<file path="config.mk">
export PLATFORM = asap7
export DESIGN_NAME = id_ex_stage_register
export DESIGN_NICKNAME = d
export VERILOG_FILES = /design/src/rtl/id_ex_stage_register_pkg.sv /design/src/rtl/id_ex_stage_register_sat_counter.sv /design/src/rtl/id_ex_stage_register.sv
export SDC_FILE = /design/constraint.sdc
export NUM_CORES = 1
export LEC_CHECK = 0
export BUFFER_PORTS_ARGS = -buffer_cell BUFx2_ASAP7_75t_R
export CORE_MARGIN = 1
export CORE_UTILIZATION = 51
export CORNER = BC
export DETAILED_ROUTE_END_ITERATION = 7
export PLACE_DENSITY = 0.82
export SYNTH_ARGS = -nofsm -noshare
export SYNTH_HDL_FRONTEND = slang
export SYNTH_SLANG_ARGS = --single-unit
</file>
<file path="constraint.sdc">
# times in ps, capacitances in fF
create_clock -name clk -period 246 [get_ports clk]
set_input_delay 0 -clock clk [delete_from_list [all_inputs] [get_ports clk]]
set_output_delay 0 -clock clk [all_outputs]
set_load 2 [all_outputs]
</file>
<file path="src/rtl/id_ex_stage_register_pkg.sv">
// pipeline_defs: control bundle layout and register constants shared across pipeline stages
package pipeline_defs;
  localparam int CTRL_W = 8;
  localparam int CTRL_REGWRITE = 0;
  localparam int CTRL_MEMREAD = 1;
  localparam int CTRL_MEMWRITE = 2;
  localparam int CTRL_ALUSRC = 3;
  localparam int CTRL_REGDST = 4;
  localparam logic [4:0] REG_ZERO = 5'd0;
endpackage

</file>
<file path="src/rtl/id_ex_stage_register_sat_counter.sv">
// sat_counter: event counter that sticks at all-ones instead of wrapping
module sat_counter #(
  parameter int CNT_W = 16
) (
  input  logic             clk,
  input  logic             rst_n,
  input  logic             inc,
  output logic [CNT_W-1:0] count
);
  always_ff @(posedge clk)
    if (!rst_n) count <= '0;
    else if (inc && count != '1) count <= count + 1'b1;
endmodule

</file>
<file path="src/rtl/id_ex_stage_register.sv">
// id_ex_stage_register: ID/EX pipeline register with load-use bubble insertion and stall/flush stats
module id_ex_stage_register
  import pipeline_defs::*;
#(
  parameter int DATA_W = 32,
  parameter int CW     = CTRL_W,
  parameter int CNT_W  = 16
) (
  input  logic              clk,
  input  logic              rst_n,
  input  logic              ID_Valid,
  input  logic [CW-1:0]     ID_Ctrl,
  input  logic              ID_UsesRt,
  input  logic [DATA_W-1:0] ID_ReadData1,
  input  logic [DATA_W-1:0] ID_ReadData2,
  input  logic [DATA_W-1:0] ID_Imm,
  input  logic [DATA_W-1:0] ID_PC4,
  input  logic [4:0]        ID_Rs,
  input  logic [4:0]        ID_Rt,
  input  logic [4:0]        ID_Rd,
  input  logic              Flush,
  input  logic              HoldEX,
  output logic              ID_EX_Valid,
  output logic [CW-1:0]     ID_EX_Ctrl,
  output logic              ID_EX_MemRead,
  output logic [DATA_W-1:0] ID_EX_ReadData1,
  output logic [DATA_W-1:0] ID_EX_ReadData2,
  output logic [DATA_W-1:0] ID_EX_Imm,
  output logic [DATA_W-1:0] ID_EX_PC4,
  output logic [4:0]        ID_EX_RegisterRs,
  output logic [4:0]        ID_EX_RegisterRt,
  output logic [4:0]        ID_EX_RegisterRd,
  output logic              PCWrite,
  output logic              IF_ID_Write,
  output logic              LoadUseStall,
  output logic [CNT_W-1:0]  StallCount,
  output logic [CNT_W-1:0]  FlushCount
);
  logic bubble, stall_bubble;
  always_comb begin
    ID_EX_MemRead = ID_EX_Valid & ID_EX_Ctrl[CTRL_MEMREAD];
    LoadUseStall = ID_EX_MemRead & ID_Valid & (ID_EX_RegisterRt != REG_ZERO) &
                   ((ID_EX_RegisterRt == ID_Rs) | (ID_UsesRt & (ID_EX_RegisterRt == ID_Rt)));
    PCWrite = ~(LoadUseStall | HoldEX) | Flush;
    IF_ID_Write = PCWrite;
    stall_bubble = LoadUseStall & ~HoldEX & ~Flush;
    bubble = Flush | stall_bubble;
  end
  // a bubble zeroes every field so the forwarding unit sees Rd=0 and nothing is written
  always_ff @(posedge clk)
    if (!rst_n || bubble) begin
      ID_EX_Valid      <= 1'b0;
      ID_EX_Ctrl       <= '0;
      ID_EX_ReadData1  <= '0;
      ID_EX_ReadData2  <= '0;
      ID_EX_Imm        <= '0;
      ID_EX_PC4        <= '0;
      ID_EX_RegisterRs <= REG_ZERO;
      ID_EX_RegisterRt <= REG_ZERO;
      ID_EX_RegisterRd <= REG_ZERO;
    end else if (!HoldEX) begin
      ID_EX_Valid      <= ID_Valid;
      ID_EX_Ctrl       <= ID_Valid ? ID_Ctrl : '0;
      ID_EX_ReadData1  <= ID_ReadData1;
      ID_EX_ReadData2  <= ID_ReadData2;
      ID_EX_Imm        <= ID_Imm;
      ID_EX_PC4        <= ID_PC4;
      ID_EX_RegisterRs <= ID_Rs;
      ID_EX_RegisterRt <= ID_Rt;
      ID_EX_RegisterRd <= ID_Rd;
    end
  sat_counter #(.CNT_W(CNT_W)) u_stall_cnt (
    .clk  (clk),
    .rst_n(rst_n),
    .inc  (stall_bubble),
    .count(StallCount)
  );
  sat_counter #(.CNT_W(CNT_W)) u_flush_cnt (
    .clk  (clk),
    .rst_n(rst_n),
    .inc  (Flush),
    .count(FlushCount)
  );
endmodule

</file>
# Word-level counts from Yosys, hierarchy flattened
# Cells that the tools add are included.
[totals] register_bits=184 latch_bits=0 mem_bits_rw=0 mem_bits_ro=0 inputBits=157 out_inout_bits=188 elab_cells=37 memories=0
[classes] add_sub_neg=2 multipliers=0 div=0 order_cmp=0 n_eq_ne=4 shift=0 muxes=1 bitwise=14 n_reduce_logical=5
[ops] cell="16-bit by 1-bit adder with 16-bit output (second input constant)" count=2
[ops] cell="16-bit != test (second input constant)" count=2
[ops] cell="5-bit == test" count=2
[ops] cell="8-bit two-way mux" count=1
[ops] cell="1-bit bitwise AND" count=7
[ops] cell="5-bit nonzero test" count=1
[ops] cell="1-bit bitwise OR" count=4
[ops] cell="1-bit NOT" count=3
[ops] cell="1-bit logical AND" count=2
[ops] cell="1-bit logical NOT" count=1
[ops] cell="1-bit logical OR" count=1

# Longest topological paths before layout
# Gate-level depths: netlist of run 1.
[depth] depth_word=8 ltp_mapped=7 mapped_depth_nobuf=5

# Modules after synthesis
# From an unflattened synthesis of run 1, not the netlist that was laid out.
[hier_totals] cells_unflattened=875 hier_area_um2=113.695
[modules_own_cells] mod="id_ex_stage_register" instances=1 cells_each=687 area_each_um2=89.638 seq_area_each_um2=44.323
[modules_own_cells] mod="sat_counter" instances=2 cells_each=94 area_each_um2=12.028 seq_area_each_um2=4.666

# Least setup slack after synthesis of run 1
# No wires, ideal clock.
[synth_path] path_type="register to register" start="register ID_EX_RegisterRt[4]" end="register ID_EX_ReadData2[29]" setup_time_ps=15.2 arrival_ps=212.3 t_required_ps=230.8 setup_slack_ps=18.6 path_stages_with_launch=8 n_path_buf=2 synth_period_minus_slack_ps=227.4 cell_sequence="DFFHQNx1 > XOR2x2 > AND5x2 > AOI21x1 > OA31x2 > BUFx6f > BUFx6f > OA211x2"
[synth_via] elab_chain_cells=8 elab_cells_between_ends=11 cone_classes="2 x eq/ne; 7 x bitwise; 2 x reduce/logical"
[synth_rtl] element="start, declared" line_no="id_ex_stage_register.sv:31" text="output logic [4:0] ID_EX_RegisterRt,"
[synth_rtl] element="start signal, assigned" line_no="id_ex_stage_register.sv:69" text="ID_EX_RegisterRt <= ID_Rt;"
[synth_rtl] element="5-bit == test" line_no="id_ex_stage_register.sv:43" text="((ID_EX_RegisterRt == ID_Rs) | (ID_UsesRt & (ID_EX_RegisterRt == ID_Rt)));"
[synth_rtl] element="1-bit bitwise AND" line_no="id_ex_stage_register.sv:43"
[synth_rtl] element="1-bit bitwise OR" line_no="id_ex_stage_register.sv:43"
[synth_rtl] element="1-bit bitwise AND *" line_no="id_ex_stage_register.sv:42" text="LoadUseStall = ID_EX_MemRead & ID_Valid & (ID_EX_RegisterRt != REG_ZERO) &"
[synth_rtl] element="1-bit bitwise AND * (2 in series)" line_no="id_ex_stage_register.sv:46" text="stall_bubble = LoadUseStall & ~HoldEX & ~Flush;"
[synth_rtl] element="1-bit bitwise OR *" line_no="id_ex_stage_register.sv:47" text="bubble = Flush | stall_bubble;"
[synth_rtl] element="1-bit logical OR *" line_no="id_ex_stage_register.sv:51" text="if (!rst_n || bubble) begin"
[synth_rtl] element="end signal, assigned" line_no="id_ex_stage_register.sv:65" text="ID_EX_ReadData2 <= ID_ReadData2;"
[synth_rtl] element="end, declared" line_no="id_ex_stage_register.sv:27" text="output logic [DATA_W-1:0] ID_EX_ReadData2,"
# Every way passes the cells marked *; elsewhere a longest branch is shown, timed or not.
# A chain may end at the register's enable or synchronous reset.

# Worst setup path in the final report of run 1
[layout_path] start="register ID_EX_RegisterRt[2]" end="output IF_ID_Write"
[layout_via] elab_chain_cells=7 elab_cells_between_ends=10 cone_classes="2 x eq/ne; 7 x bitwise; 1 x reduce/logical"
[layout_rtl] element="5-bit == test" line_no="id_ex_stage_register.sv:43"
[layout_rtl] element="1-bit bitwise AND" line_no="id_ex_stage_register.sv:43"
[layout_rtl] element="1-bit bitwise OR" line_no="id_ex_stage_register.sv:43"
[layout_rtl] element="1-bit bitwise AND *" line_no="id_ex_stage_register.sv:42"
[layout_rtl] element="1-bit bitwise OR *" line_no="id_ex_stage_register.sv:44" text="PCWrite = ~(LoadUseStall | HoldEX) | Flush;"
[layout_rtl] element="1-bit NOT *" line_no="id_ex_stage_register.sv:44"
[layout_rtl] element="1-bit bitwise OR *" line_no="id_ex_stage_register.sv:44"
[layout_rtl] element="end, declared" line_no="id_ex_stage_register.sv:34" text="output logic IF_ID_Write,"
# Marked as above.

==> flow_summary.toml, run 1 <==
[run_status]
status = "finished, final reports clean"

[power]
p_int_mw = 1.97
pwr-share-comb_pct = 18.9
total_power_mw = 2.74
leakagePower_nw = 124
power_density_nw_per_um2 = 15000
p_sw_uw = 770
seq_power_share_pct = 43.3
p_clk_share_pct = 37.8
switching_share_pct = 28.1
ir_drop_v = 0.00752

[clock_tree]
clk_latency_ps = 65
cts_max_path_buffers = 2
tritoncts = "built"
cts_root_buf = "BUFx4"
htreeDepth = 4
clock-sinks = 184
cts_made_buffers = 17
clkTransAtPathRegs_ps = 16

[place]
port-buffer-count = 344
globalplace.congestion = 0.584
place_ws_ps = 29.3
hpwl_mm = 2.09

[global_route]
grt_max_degree = 86
grt_first_pass_wirelength_mm = 5.32
grt_pass1_vias = 10400
gr-total-overflow = 0
grt_usage_pct = 14.4

[critical_path]
crit_fanout = 4
slowest_delay_ps = 49
crit_slowest_cell = "DFFHQNx1"
worstPathRequired_ps = 246
rrSetupSlack_ps = 9
cp_cell_sequence = "XOR2x2 -> AND5x2 -> AOI21x1 -> BUFx6f -> NOR2x2 -> OAI21x1 -> BUFx2"
crit_buf_inv = 2
critPathArrivalTime_ps = 239
rr_worst_depth = 7
r2r_start = "ID_EX_RegisterRt[2]$_SDFFE_PP0N_"
regToRegEndpoint = "ID_EX_ReadData2[10]$_SDFFE_PP0N_"
crit_family = "flip-flops"
startpoint_type = "register"
critPathLaunch = "ID_EX_RegisterRt[2]$_SDFFE_PP0N_"
endpoint_kind = "output port"
path_class = "reg2out"

[run]
cap_violations = 0

[synthesis]
seq_area_frac_synth_pct = 46.3
synthXorXnorAreaFrac_pct = 1.39
yosys_warnings = 1
synth_ff_type = "DFFHQNx1"
yosys.area.top_type = "DFFHQNx1"
synth_comb_area_leader = "compound AO/OA/AOI/OAI gates"
synth_top_cell_area_share_pct = 46.3
ys_types = 25
ys_async_sr_fraction_pct = 0
synth_area_um2 = 116
syn_nets = 1049
ys_seq_elements = 184
yosys.area_share.simple_pct = 17.6
synth_compound_area_share_pct = 23.0
synth-adder-area-share_pct = 0
synthCells = 892
ys_top_cells_by_area = "DFFHQNx1 (46%), OA211x2 (16%), OR2x2 (11%)"
post_synth.cell_area_avg_um2 = 0.130

[floorplan]
boundaryPins = 345
core_um2 = 223
die_x_um = 17.1
die_h_um = 17.1
die_area_um2 = 291
start_util_pct = 51.9
rows = 55

[worst_hold_path]
min-delay-start = "ID_Rt[4]"
holdPathEnd = "ID_EX_RegisterRt[4]$_SDFFE_PP0N_"
worst_hold_path_type = "in2reg"
worstHoldPathCells = 5

[timing]
hold_slack_ps = 0.742
fin_crit_sh_pct = 97.3
post-route-min-period_ps = 239
hold_viol = 0
slew_headroom_pct = 58.9
setup_slack_ps = 6.58
tightestPinTransition_ps = 131
fin_worst_skew_ps = 5.27
rsz0062_at_grt = "yes"
max_freq_mhz = 4180
drv_slew = 0
setup_viol = 0
fin_setup_tns_ps = 0

[drt]
viasPerCell = 6.92
wire_per_inst_um = 2.44
dr.pass1.iters = 4
drt_iter0_markers = 358
wl_mm = 4.41
ant_nets = 0
drc = 0
detailroute.via_count = 12500

[finish]
final_common_cell = "BUFx2"
layout-drive-gt1-share_pct = 72.5
n_fill_cell = 753
mostFrequentLayoutCells = "BUFx2 (812), INVx1 (195), DFFHQNx1 (184)"
area_growth_pct = 57.6
fin_util_pct = 81.8
final_net_count = 1843
diodes = 0
-- cell families (layout without fill, tap and decap cells) --
group / count (synthesis) / count (layout)
xor+xnor: 10 / 10
flops: 184 / 184
buf+inv: 255 / 1062
compound gates: 219 / 219
simple gates: 224 / 224
-- state kept, by name, summed over array words and instances, names as in the netlist, 8 cells and up --
register           count
ID_EX_Ctrl             8
ID_EX_Imm             32
ID_EX_PC4             32
ID_EX_ReadData1       32
ID_EX_ReadData2       32
u_flush_cnt.count     16
u_stall_cnt.count     16
-- stage by stage --
step	std cells	instance area, um^2
6_report	1809	182
5_1_grt	1809	182
4_1_cts	1610	168
3_5_place_dp	1303	141
3_3_place_gp	1303	141
2_1_floorplan	892	116
-- cell type report --
class / count / area, um^2 / area share [%]
Clock buffer: 19 / 3.88 / 2.13
Tap cell: 110 / 3.21 / 1.76
Timing Repair Buffer: 834 / 61.6 / 33.8
Clock inverter: 13 / 2.84 / 1.56
Multi-Input combinational cell: 453 / 48.7 / 26.7
Sequential cell: 184 / 53.7 / 29.4
Inverter: 196 / 8.59 / 4.71
-- how the worst max path moves through the flow --
| stage | to | slack (ps) | depth (start not counted) |
|---|---|---|---|
| 4_1_cts | PCWrite | 0.9 | 7 |
| 3_5_place_dp | u_stall_cnt.count[7]$_SDFFE_PN0P_ | 29 | 6 |
| 5_1_grt | PCWrite | -1 | 7 |
| 2_1_floorplan | ID_EX_ReadData2[29]$_SDFFE_PP0N_ | 19 | 7 |
| 3_3_place_gp | u_stall_cnt.count[7]$_SDFFE_PN0P_ | 32 | 6 |
| 6_report | IF_ID_Write | 7 | 7 |
-- cells in the mapped netlist (10+ instances only) --
cell type	instances
OAI21x1	12
DFFHQNx1	184
BUFx2	50
OA31x2	12
AND2x2	13
OR3x1	16
OA21x2	19
OA211x2	155
OR2x2	152
XOR2x2	10
INVx1	196
-- metal layers --
| layer | up-vias | track usage, % | routed length, um |
|---|---|---|---|
| M4 | 271 | 7.52 | 605 |
| M7 | - | 0 | 8 |
| M2 | 6463 | 28.5 | 1240 |
| M6 | 4 | 0 | 1 |
| M3 | 1271 | 29.0 | 2280 |
| M1 | 4511 | - | - |
| M5 | 4 | 5.65 | 278 |
-- worst min-delay path: stages --
cell and delay (ps):
BUFx2 11, BUFx2 14, BUFx2 13, OR2x2 15, OA211x2 25
-- power by group through the flow --
stage / sequential (mW) / clock, mW / combinational (mW)
after floorplan: 1.22 / 0 / 0.217
after global placement: 1.22 / 0 / 0.327
after detailed placement: 1.22 / 0 / 0.328
after CTS: 1.19 / 1.02 / 0.422
after global routing: 1.19 / 1.06 / 0.530
final: 1.19 / 1.04 / 0.519
-- repair_timing --
item                       4_1_cts  5_1_grt
hold endpoints to repair       184       79
hold buffers                   271      197
setup endpoints to repair        3        2
setup buffers                    4        2
gates resized for setup          3        2
pin swaps                        0        3
Power figures use the tool's default switching activity.
==> run 2: changes to the inputs <==
--- a/config.mk
+++ b/config.mk
@@ -5,9 +5,10 @@
 export SDC_FILE = /design/constraint.sdc
 export NUM_CORES = 1
 export LEC_CHECK = 0
+export ABC_AREA = 1
 export BUFFER_PORTS_ARGS = -buffer_cell BUFx2_ASAP7_75t_R
 export CORE_MARGIN = 1
-export CORE_UTILIZATION = 51
+export CORE_UTILIZATION = 52
 export CORNER = BC
 export DETAILED_ROUTE_END_ITERATION = 7
 export PLACE_DENSITY = 0.82
==> run 2 against run 1 <==
First-iteration DRC count is 35% lower. Critical path type is now reg2reg. Core utilization grew 1.9 points. Register-to-register slack worse by 7 ps. Die area up 12%. Hold slack improved by 1.9 ps. Sequential share of layout area shrank 4.2 points.
==> flow_summary.toml, run 2 <==
[critical_path]
worstPathRequired_ps = 303
crit_buf_inv = 3
cp_cell_sequence = "NAND2x1 -> NAND2x1 -> NOR2x1 -> NAND3x1 -> AOI21x1 -> NAND2x2 -> NAND3x2 -> BUFx12f -> BUFx3 -> NOR2x1 -> BUFx2"
critPathLaunch = "ID_EX_RegisterRt[1]$_SDFFE_PP0N_"
slowest_delay_ps = 54
crit_fanout = 15
path_class = "reg2reg"
endpoint_kind = "register"
startpoint_type = "register"
r2r_start = "ID_EX_RegisterRt[1]$_SDFFE_PP0N_"
crit_slowest_cell = "DFFHQNx2"
crit_family = "simple AND/OR/NAND/NOR gates"
critPathArrivalTime_ps = 301

[floorplan]
die_area_um2 = 325
core_um2 = 255
die_h_um = 18.0
boundaryPins = 345
rows = 59
start_util_pct = 52.6
die_x_um = 18.0

[synthesis]
ys_types = 23
ys_top_cells_by_area = "DFFHQNx1 (40%), NOR2x1 (17%), AO21x1 (9.7%)"
synthCells = 1080
yosys.area.top_type = "DFFHQNx1"
post_synth.cell_area_avg_um2 = 0.124
synth_area_um2 = 134
ys_async_sr_fraction_pct = 0
yosys_warnings = 1
synth_ff_type = "DFFHQNx1"
synthMostInstantiatedCell = "NOR2x1"
ys_seq_elements = 184
synth_top_cell_area_share_pct = 40.1
syn_nets = 1237
netlist_top_cells_count = "NOR2x1 (259), INVx1 (194), DFFHQNx1 (184)"
seq_area_frac_synth_pct = 40.1

[drt]
viasPerCell = 6.28
drc = 0
ant_nets = 0
wire_per_inst_um = 2.25
wl_mm = 4.91
detailroute.via_count = 13700
dr.pass1.iters = 4
drt_iter0_markers = 233

[place]
globalplace.congestion = 0.570
port-buffer-count = 344
placed_area_um2 = 160
hpwl_mm = 2.14

[worst_hold_path]
min-delay-start = "ID_ReadData1[11]"
worst_hold_path_type = "in2reg"

[timing]
fin_worst_skew_ps = 5.36
slew_headroom_pct = 62.3
tightestPinTransition_ps = 121
hold_viol = 0
hold_slack_ps = 2.68
max_freq_mhz = 4090
fin_setup_tns_ps = 0
post-route-min-period_ps = 244
setup_viol = 0
fin_crit_sh_pct = 99.3
drv_slew = 0

[clock_tree]
clock-sinks = 184
cts_made_buffers = 17
clkTransAtPathRegs_ps = 18
tritoncts = "built"
clk_latency_ps = 65
cts_max_path_buffers = 2
cts_root_buf = "BUFx4"
htreeDepth = 4

[finish]
final_net_count = 2211
mostFrequentLayoutCells = "BUFx2 (980), NOR2x1 (259), INVx1 (194)"
layout-drive-gt1-share_pct = 56.4
diodes = 0
final_cell_area_um2 = 213
seqCellArea_um2 = 53.7
area_growth_pct = 59.4
n_fill_cell = 830
final_common_cell = "BUFx2"
multiInputGateArea_um2 = 65.8

[global_route]
grt_pass1_vias = 11300
grt_max_degree = 61
grt_usage_pct = 13.4
grt_first_pass_wirelength_mm = 5.59
gr-total-overflow = 0

[power]
leakagePower_nw = 126
ir_drop_v = 0.00756
total_power_mw = 2.93
power_density_nw_per_um2 = 13700

[run]
cap_violations = 0

[run_status]
status = "finished, final reports clean"
[run 2: changes by cell type after synthesis, moves of 12 or more]
cell and delta:
OA211x2 -155, AO21x1 +143, OR2x2 -152, OA31x2 -12, OR3x1 -16, OAI21x1 +20, NOR2x1 +251, NAND2x1 +37
NOR2x2 +81, OA21x2 -15, AOI21x1 +22
[run 2: what timing repair did]
| item | CTS | global route |
|---|---|---|
| resized for setup | 0 | 5 |
| endpoints found under the hold margin | 170 | 103 |
| hold buffers | 312 | 324 |
| endpoints found under the setup margin | 0 | 43 |
| setup buffers | 0 | 2 |
[run 2: layout make-up]
cell class,instances,share of cell area [%]
flip-flops and latches,184,25.2
well taps,118,1.61
repair buffers,1013,35.3
multi-input cells,644,30.9
inverters,194,3.98
clock inverters,14,1.46
clock buffers,18,1.61
[run 2: cell families (layout without fill, tap and decap cells)]
group                  after synthesis  in the layout  share of synthesized area, %
buffers and inverters              252           1239                          10.7
XOR/XNOR                            22             22                          2.64
flip-flops                         184            184                          40.1
AND/OR/NAND/NOR                    403            403                          30.6
AO/OA/AOI/OAI                      219            219                          16.0
[run 2: power breakdown]
part / leakage [nW] / internal, mW / switching (mW)
Combinational: 90.6 / 0.388 / 0.338
Clock: 4.79 / 0.449 / 0.553
Sequential: 30.2 / 1.17 / 0.0310
[run 2: tightest hold or removal path: cells and delay by family]
family                 cells  cell delay (ps)
buffers and inverters      5               59
AOI/OAI and AO/OA          1                9
and+or+nand+nor            2               13
[run 2: path summary, 6_finish.rpt]
check                                           end  slack (ps)  depth (start not counted)
setup / recovery   ID_EX_RegisterRs[2]$_SDFFE_PP0N_           2                         11
hold / removal     ID_EX_ReadData1[11]$_SDFFE_PP0N_           3                          8
setup reg to reg   ID_EX_RegisterRs[2]$_SDFFE_PP0N_           2                         11
hold reg to reg   u_flush_cnt.count[9]$_SDFFE_PN0P_          37                          1
[run 2: metrics by stage]
step | setup WS, ps | util [%] | cells
4_1_cts | 2.86 | 74.3 | 1859
5_1_grt | -5.79 | 83.8 | 2185
6_report | 1.77 | 83.8 | 2185
2_1_floorplan | 5.99 | - | 1080
3_5_place_dp | 7.83 | 62.8 | 1515
3_3_place_gp | 9.35 | 62.8 | 1515
[run 2: layer usage]
metal  vias up  GRT usage [%]  wire length, um  part of all wire (%)
M7           -              0                0                     0
M6           0              0                0                     0
M5           0           5.21              309                   6.3
M4         284           5.37              581                    12
M3        1231           28.4             2640                    54
M2        7026           26.3             1390                    28
M1        5188              -                -                     -
==> run 3: changes to the inputs <==
--- a/config.mk
+++ b/config.mk
@@ -7,11 +7,11 @@
 export LEC_CHECK = 0
 export ABC_AREA = 1
 export BUFFER_PORTS_ARGS = -buffer_cell BUFx2_ASAP7_75t_R
-export CORE_MARGIN = 1
-export CORE_UTILIZATION = 52
+export CORE_MARGIN = 1.5
+export CORE_UTILIZATION = 47
 export CORNER = BC
 export DETAILED_ROUTE_END_ITERATION = 7
-export PLACE_DENSITY = 0.82
+export PLACE_DENSITY = 0.78
 export SYNTH_ARGS = -nofsm -noshare
 export SYNTH_HDL_FRONTEND = slang
 export SYNTH_SLANG_ARGS = --single-unit
==> constraint.sdc (replaced) <==
# times in ps, capacitances in fF
create_clock -name clk -period 209 [get_ports clk]
set_input_delay 0 -clock clk [delete_from_list [all_inputs] [get_ports clk]]
set_output_delay 0 -clock clk [all_outputs]
set_load 2 [all_outputs]
==> run 3 against run 2 <==
The flow now finishes with violations (negative setup slack). Clock power grew 28%. Critical path depth shrank 1. Die area grew 21%. Worst setup slack lost 19 ps. Critical path type unchanged. Critical endpoint is now ID_EX_PC4[27]$_SDFFE_PP0N_. Largest cell class unchanged. Largest power group unchanged.
==> flow_summary.toml, run 3 (synthesis results as in run 2) <==
[place]
hpwl_mm = 2.42
port-buffer-count = 344
globalplace.congestion = 0.585
placed_area_um2 = 164

[clock_tree]
cts_root_buf = "BUFx4"
clkTransAtPathRegs_ps = 14
htreeDepth = 4
cts_max_path_buffers = 2
clock-sinks = 184
clk_latency_ps = 65
tritoncts = "built"
cts_made_buffers = 17

[power]
p_clk_share_pct = 35.5
switching_share_pct = 28.4
power_density_nw_per_um2 = 16100
pwr-share-comb_pct = 25.3
p_sw_mw = 1.02
p_int_mw = 2.59
leakagePower_nw = 140
ir_drop_v = 0.00604
seq_power_share_pct = 39.2
total_power_mw = 3.61

[run]
cap_violations = 0

[critical_path]
crit_family = "buffers and inverters"
slowest_delay_ps = 54
critPathArrivalTime_ps = 281
crit_slowest_cell = "DFFHQNx2"
cp_cell_sequence = "XNOR2x2 -> NOR2x1 -> NAND3x1 -> AOI21x1 -> BUFx3 -> NAND2x2 -> NAND3x2 -> BUFx6f -> BUFx12f -> NOR2x2"
crit_fanout = 10
worstPathRequired_ps = 265
startpoint_type = "register"
endpoint_kind = "register"
crit_buf_inv = 3
path_class = "reg2reg"

[floorplan]
start_util_pct = 47.4
die_h_um = 19.9
rows = 62
die_x_um = 19.9
core_um2 = 282
boundaryPins = 345
die_area_um2 = 395

[drt]
drc = 0
wire_per_inst_um = 2.25
dr.pass1.iters = 4
top_layer = "M5"
viasPerCell = 6.24
wl_mm = 4.99
m2_length_mm = 1.48
wl_m4_um = 648
wl_m3_mm = 2.59
ant_nets = 0
detailroute.via_count = 13800
drt_iter0_markers = 158

[timing]
fin_setup_tns_ps = -1736
fin_worst_skew_ps = 5.23
tightestPinTransition_ps = 115
post-route-min-period_ps = 226
rsz0062_at_grt = "yes"
max_freq_mhz = 4430
hold_viol = 0
setup_viol = 170
setup_slack_ps = -16.8
drv_slew = 0
slew_headroom_pct = 64.0
hold_slack_ps = 2.39
fin_crit_sh_pct = 108

[finish]
final_net_count = 2240
final_cell_area_um2 = 224
fin_util_pct = 79.3
layout-drive-gt1-share_pct = 60.2
final_common_cell = "BUFx2"
diodes = 0
mostFrequentLayoutCells = "BUFx2 (962), NOR2x1 (210), INVx1 (194)"
area_growth_pct = 67.2

[global_route]
grt_max_degree = 55
grt_pass1_vias = 11500
gr-total-overflow = 0
grt_first_pass_wirelength_mm = 5.73
grt_usage_pct = 11.5

[worst_hold_path]
worst_hold_path_type = "in2reg"

[run_status]
status = "complete, but fails checks"
violations = "negative setup slack"
[run 3: cell count changes in the layout (fill, tap and decap cells not counted), sizes merged]
cell     change
BUF         +35
CKINVDC      -6
[run 3: layout make-up]
| cell class | count | area (um^2) |
|---|---|---|
| Inverter | 194 | 8.49 |
| Fill cell | 936 | 58.3 |
| Clock inverter | 8 | 1.05 |
| Clock buffer | 24 | 5.04 |
| Sequential cell | 184 | 53.7 |
| Timing Repair Buffer | 1042 | 81.9 |
| Multi-Input combinational cell | 644 | 69.9 |
| Tap cell | 124 | 3.62 |
[run 3: power groups by stage]
stage               registers, mW  clock network, mW  logic, mW
global placement             1.45                  0      0.532
global route                 1.42               1.31      0.939
detailed placement           1.45                  0      0.534
CTS                          1.41               1.26      0.710
finish                       1.42               1.28      0.914
floorplan                    1.45                  0      0.376
[run 3: metrics by stage]
step,instances,worst slack (ps)
6_report,2220,-16.8
5_1_grt,2220,-24.1
2_1_floorplan,1080,-21.7
3_5_place_dp,1552,-5.55
3_3_place_gp,1552,-3.65
4_1_cts,1914,-15.5
[run 3: metal layers]
| layer | vias to the layer above | track usage [%] |
|---|---|---|
| M7 | - | 0 |
| M6 | 0 | 0 |
| M5 | 0 | 4.53 |
| M4 | 244 | 5.13 |
| M3 | 1171 | 24.0 |
| M2 | 7184 | 22.3 |
| M1 | 5243 | - |
[run 3: worst paths after layout]
check                                     from                                 to  slack, ps  depth (start not counted)
max           ID_EX_RegisterRt[2]$_SDFFE_PP0N_         ID_EX_PC4[27]$_SDFFE_PP0N_        -17                         10
min reg2reg  u_flush_cnt.count[9]$_SDFFE_PN0P_  u_flush_cnt.count[9]$_SDFFE_PN0P_         36                          1
max reg2reg   ID_EX_RegisterRt[2]$_SDFFE_PP0N_         ID_EX_PC4[27]$_SDFFE_PP0N_        -17                         10
min                                   ID_Rs[2]   ID_EX_RegisterRs[2]$_SDFFE_PP0N_          2                          7
[run 3: worst reg2reg max path: stages, from the launching register on]
cell	delay, ps
DFFHQNx2	54
XNOR2x2	25
NOR2x1	10
NAND3x1	12
AOI21x1	11
BUFx3	17
NAND2x2	12
NAND3x2	14
BUFx6f	24
BUFx12f	27
NOR2x2	12
[run 3: what timing repair did]
action / CTS / global route
setup endpoints to repair: 67 / 173
pin swaps: 7 / 4
setup buffers: 3 / 4
hold buffers: 320 / 301
cloned: 7 / 2
gates resized for setup: 61 / 58
endpoints found under the hold margin: 177 / 110
